===== config.mk =====
export PLATFORM = asap7
export DESIGN_NAME = msk_share_decoder
export DESIGN_NICKNAME = d
export VERILOG_FILES = /design/src/rtl/msk_share_decoder.sv
export SDC_FILE = /design/constraint.sdc
export NUM_CORES = 1
export LEC_CHECK = 0
export BUFFER_PORTS_ARGS = -buffer_cell BUFx2_ASAP7_75t_R
export CAP_MARGIN = 30
export CORE_AREA = 1 1 5.1 5.3
export CORNER = BC
export DETAILED_ROUTE_END_ITERATION = 8
export DIE_AREA = 0 0 6.1 6.3
export MAX_ROUTING_LAYER = M5
export SETUP_SLACK_MARGIN = 5.0
export SKIP_CTS_REPAIR_TIMING = 1
export SKIP_LAST_GASP = 1
export SLEW_MARGIN = 20
export SYNTH_ARGS = -nofsm -noshare
export SYNTH_HDL_FRONTEND = slang
export SYNTH_SLANG_ARGS = --single-unit

===== constraint.sdc =====
# times in ps, capacitances in fF
create_clock -name clk -period 140 [get_ports clk]
set_input_delay 14 -clock clk [delete_from_list [all_inputs] [get_ports clk]]
set_output_delay 14 -clock clk [all_outputs]
set_load 5 [all_outputs]

===== src/rtl/msk_share_decoder.sv =====
// Serial unmasking stage: folds one Boolean share per cycle into an accumulator
// and presents the recombined value on a valid/ready port.
module msk_share_decoder #(
  parameter int d     = 1,
  parameter int count = 1
) (
  input  logic                 clk,
  input  logic                 rst_n,
  input  logic [count*d-1:0]   in,
  input  logic                 in_valid,
  output logic                 in_ready,
  output logic [count-1:0]     out,
  output logic                 out_valid,
  input  logic                 out_ready
);

  localparam int KW = (d > 1) ? $clog2(d) : 1;
  localparam logic [KW-1:0] K_LAST = KW'(d - 1);

  typedef enum logic [1:0] {IDLE, ACC, OUT} state_t;

  state_t               state_q, state_d;
  logic [count*d-1:0]   share_q, share_d;
  logic [count-1:0]     acc_q, acc_d;
  logic [KW-1:0]        k_q, k_d;
  logic [count-1:0]     share0, share_k;

  // Share 0 comes straight from the input; share k is picked from the held
  // sharing with constant indices so only one share per bit is touched a cycle.
  always_comb begin
    share0  = '0;
    share_k = '0;
    for (int i = 0; i < count; i++) begin
      share0[i] = in[i*d];
      for (int j = 0; j < d; j++) begin
        if (k_q == KW'(j)) share_k[i] = share_q[i*d+j];
      end
    end
  end

  always_comb begin
    state_d = state_q;
    share_d = share_q;
    acc_d   = acc_q;
    k_d     = k_q;
    unique case (state_q)
      IDLE: begin
        if (in_valid) begin
          acc_d = share0;
          k_d   = KW'(1);
          if (d > 1) begin
            share_d = in;
            state_d = ACC;
          end else begin
            share_d = '0;
            state_d = OUT;
          end
        end
      end
      ACC: begin
        acc_d = acc_q ^ share_k;
        if (k_q == K_LAST) begin
          // Wipe the remaining shares the moment the value is fully recombined.
          share_d = '0;
          k_d     = '0;
          state_d = OUT;
        end else begin
          k_d = k_q + KW'(1);
        end
      end
      OUT: begin
        if (out_ready) begin
          acc_d   = '0;
          state_d = IDLE;
        end
      end
      default: state_d = IDLE;
    endcase
  end

  always_ff @(posedge clk) begin
    if (!rst_n) begin
      state_q <= IDLE;
      share_q <= '0;
      acc_q   <= '0;
      k_q     <= '0;
    end else begin
      state_q <= state_d;
      share_q <= share_d;
      acc_q   <= acc_d;
      k_q     <= k_d;
    end
  end

  // The accumulator holds partial XORs in ACC; only expose it once complete.
  assign in_ready  = (state_q == IDLE) && rst_n;
  assign out_valid = (state_q == OUT);
  assign out       = out_valid ? acc_q : '0;

endmodule


==> qor.yml <==
finish:
  area_growth_pct: 110
  fill_cells: 82
  drive_gt1_frac: 0.667
  antennaDiodeCount: 0
  fin_nets: 28
  layout.cells.non_filler: 51
yosys:
  async_flop_share: 0
  ys.flop_type: "DFFHQNx1"
  synth_nets: 16
  synth.cell_area_um2: 1.46
  synth_seq_cells: 2
  yosys-top-cells-count: "DFFHQNx1, NOR2x1, OA211x2"
  syn_inst: 11
  yosysSeqAreaShare: 0.400
  yosysTopAreaCell: "DFFHQNx1"
  yosys_warnings: 1
  yosysUniqueCellTypes: 8
  avgSynthCellArea_um2: 0.133
  yosys-top-cells-area: "DFFHQNx1, OA211x2, NOR2x1"
  synth_top_area_frac: 0.400
place:
  dp_cells: 48
  place.gp.congestion: 0.490
  dp_hpwl_um: 28.5
  io_buffers: 7
global_routing:
  grt_pass1_wl_um: 49
  first_global_vias: 136
  grt-ovfl-total: 0
  grt_usage: 0.0183
  grt_max_degree: 6
pwr:
  p_sw_uw: 22.7
  power.share.switching: 0.274
  ir_drop_uv: 2870
  power_frac_comb: 0.200
  p_per_area_nw_per_um2: 27100
  seqPwrFrac: 0.323
  clockPowerShare: 0.477
  p_int_uw: 60.1
  p_leak_uw: 0.00132
detailed_routing:
  antenna_left: 0
  vias: 124
  drc: 0
  drt_first_iter_violations: 0
  wl_m3_um: 8
  wl_m4_um: 3
  wl_m2_um: 15
  dr.max_layer_used: "M5"
  vias_per_cell: 2.43
  wl_per_cell_um: 0.667
  wl_um: 34
  dr.pass1.iters: 1
timing:
  setup_viol_count_final: 0
  max_slew.worst_pin.slew_ps: 35.1
  min_period_ps: 125
  fmax_mhz: 7990
  grt_setup_unrepaired: "false"
  fin_crit_sh: 0.894
  maxSlewHeadroom: 0.890
  hold_violations: 0
  clock_skew_ps: 0.537
  slew_violations: 0
  setup_tns_ps: 0
floorplanning:
  io_pins: 8
  floorplan.initialDensity: 0.0889
  die_x_um: 6.10
  dieHeight_um: 6.30
  rows: 15
  core_area_um2: 16.4
  die-area_um2: 38.4
worst_setup_path:
  rr_startpoint: "acc_q"
  cp_max_fo: 3
  critPathLaunchType: "register"
  cp.required_ps: 126
  critical_path_class: "reg2out"
  endpoint_kind: "output port"
  rr_worst_depth: 3
  r2r_setup_slack_ps: 39
  worst_r2r_endpoint: "acc_q"
  cp_data_arrival_time_ps: 111
clocking:
  cts-root-buf: "BUFx2"
  cts_tree: "done"
  path_clk_slew_ps: 5
  clock-sinks: 2
  clock_path_buffers: 2
  clk_latency_ps: 24
  cts_inserted_buffers: 3
  cts_max_level: 1
min_path:
  holdPathEnd: "state_q[1]"
  worstHoldStart: "in_valid"
  hold_path_class: "in2reg"
  holdPathStages: 2
run_status:
  outcome: "finished, final reports clean"
flow_run:
  max-cap-violations: 0
## layout make-up
cell class                      instances  area, µm²  share of cell area
Tap cell                               30      0.875               0.286
Multi-Input combinational cell          8      0.787               0.257
Sequential cell                         2      0.583               0.190
Timing Repair Buffer                    7      0.510               0.167
Clock buffer                            3      0.219              0.0714
Inverter                                1     0.0875              0.0286
## kinds of logic (layout without fill, tap and decap cells)
family | count (synthesis) | after routing | synth area share
DFF | 2 | 2 | 0.400
and+or+nand+nor | 4 | 4 | 0.240
AOI/OAI and AO/OA | 4 | 4 | 0.300
buffers and inverters | 1 | 11 | 0.0600
## metal layers
metal	up-vias	GRT usage
M1	58	-
M5	0	0.0294
M4	4	0.0115
M7	-	-
M2	52	0.0245
M6	0	-
M3	10	0.00976
## sequential cells by signal (all words and copies together), names as in the netlist
| signal | flops |
|---|---|
| state_q | 1 |
| acc_q | 1 |
## how the worst max path moves through the flow
stage	from	to	cells past startpoint
3_5_place_dp	acc_q	acc_q	3
6_report	state_q[1]	in_ready	2
4_1_cts	state_q[1]	in_ready	2
2_1_floorplan	state_q[1]	state_q[1]	3
5_1_grt	state_q[1]	in_ready	2
3_3_place_gp	acc_q	acc_q	3
## critical path, stage by stage (launching register included)
cell and delay (ps):
DFFHQNx1 46, AND2x2 22, BUFx2 19
## power by group through the flow
| stage | clock network, µW | registers, µW | logic [µW] |
|---|---|---|---|
| after floorplan | 0 | 26.9 | 10.5 |
| after global placement | 0 | 27.0 | 16.7 |
| after detailed placement | 0 | 27.0 | 16.8 |
| after CTS | 40.5 | 26.7 | 16.8 |
| after global routing | 42.4 | 26.8 | 17.2 |
| final | 39.5 | 26.7 | 16.6 |
## cells in the final DEF, fill, tap and decap left out
cell type | netlist | final
BUFx2 | 0 | 10
NOR2x1 | 2 | 2
OA211x2 | 2 | 2
DFFHQNx1 | 2 | 2
INVx4 | 1 | 1
AND2x2 | 1 | 1
AO21x1 | 1 | 1
OAI21x1 | 1 | 1
NAND2x1 | 1 | 1
## stage by stage
stage | power (µW) | hold slack [ps] | area (µm²) | setup WS, ps | utilization
final | 82.8 | 13.6 | 3.06 | 14.8 | 0.187
after global routing | 86.5 | 13.2 | 3.06 | 12.2 | 0.187
after CTS | 84.1 | 13.3 | 3.06 | 14.0 | 0.187
after detailed placement | 43.8 | 39.0 | 2.84 | 36.0 | 0.173
after global placement | 43.7 | 38.9 | 2.84 | 35.6 | 0.173
after floorplan | 37.4 | 24.7 | 1.46 | 35.0 | -
Note: power is estimated with default switching activity, not from simulation.
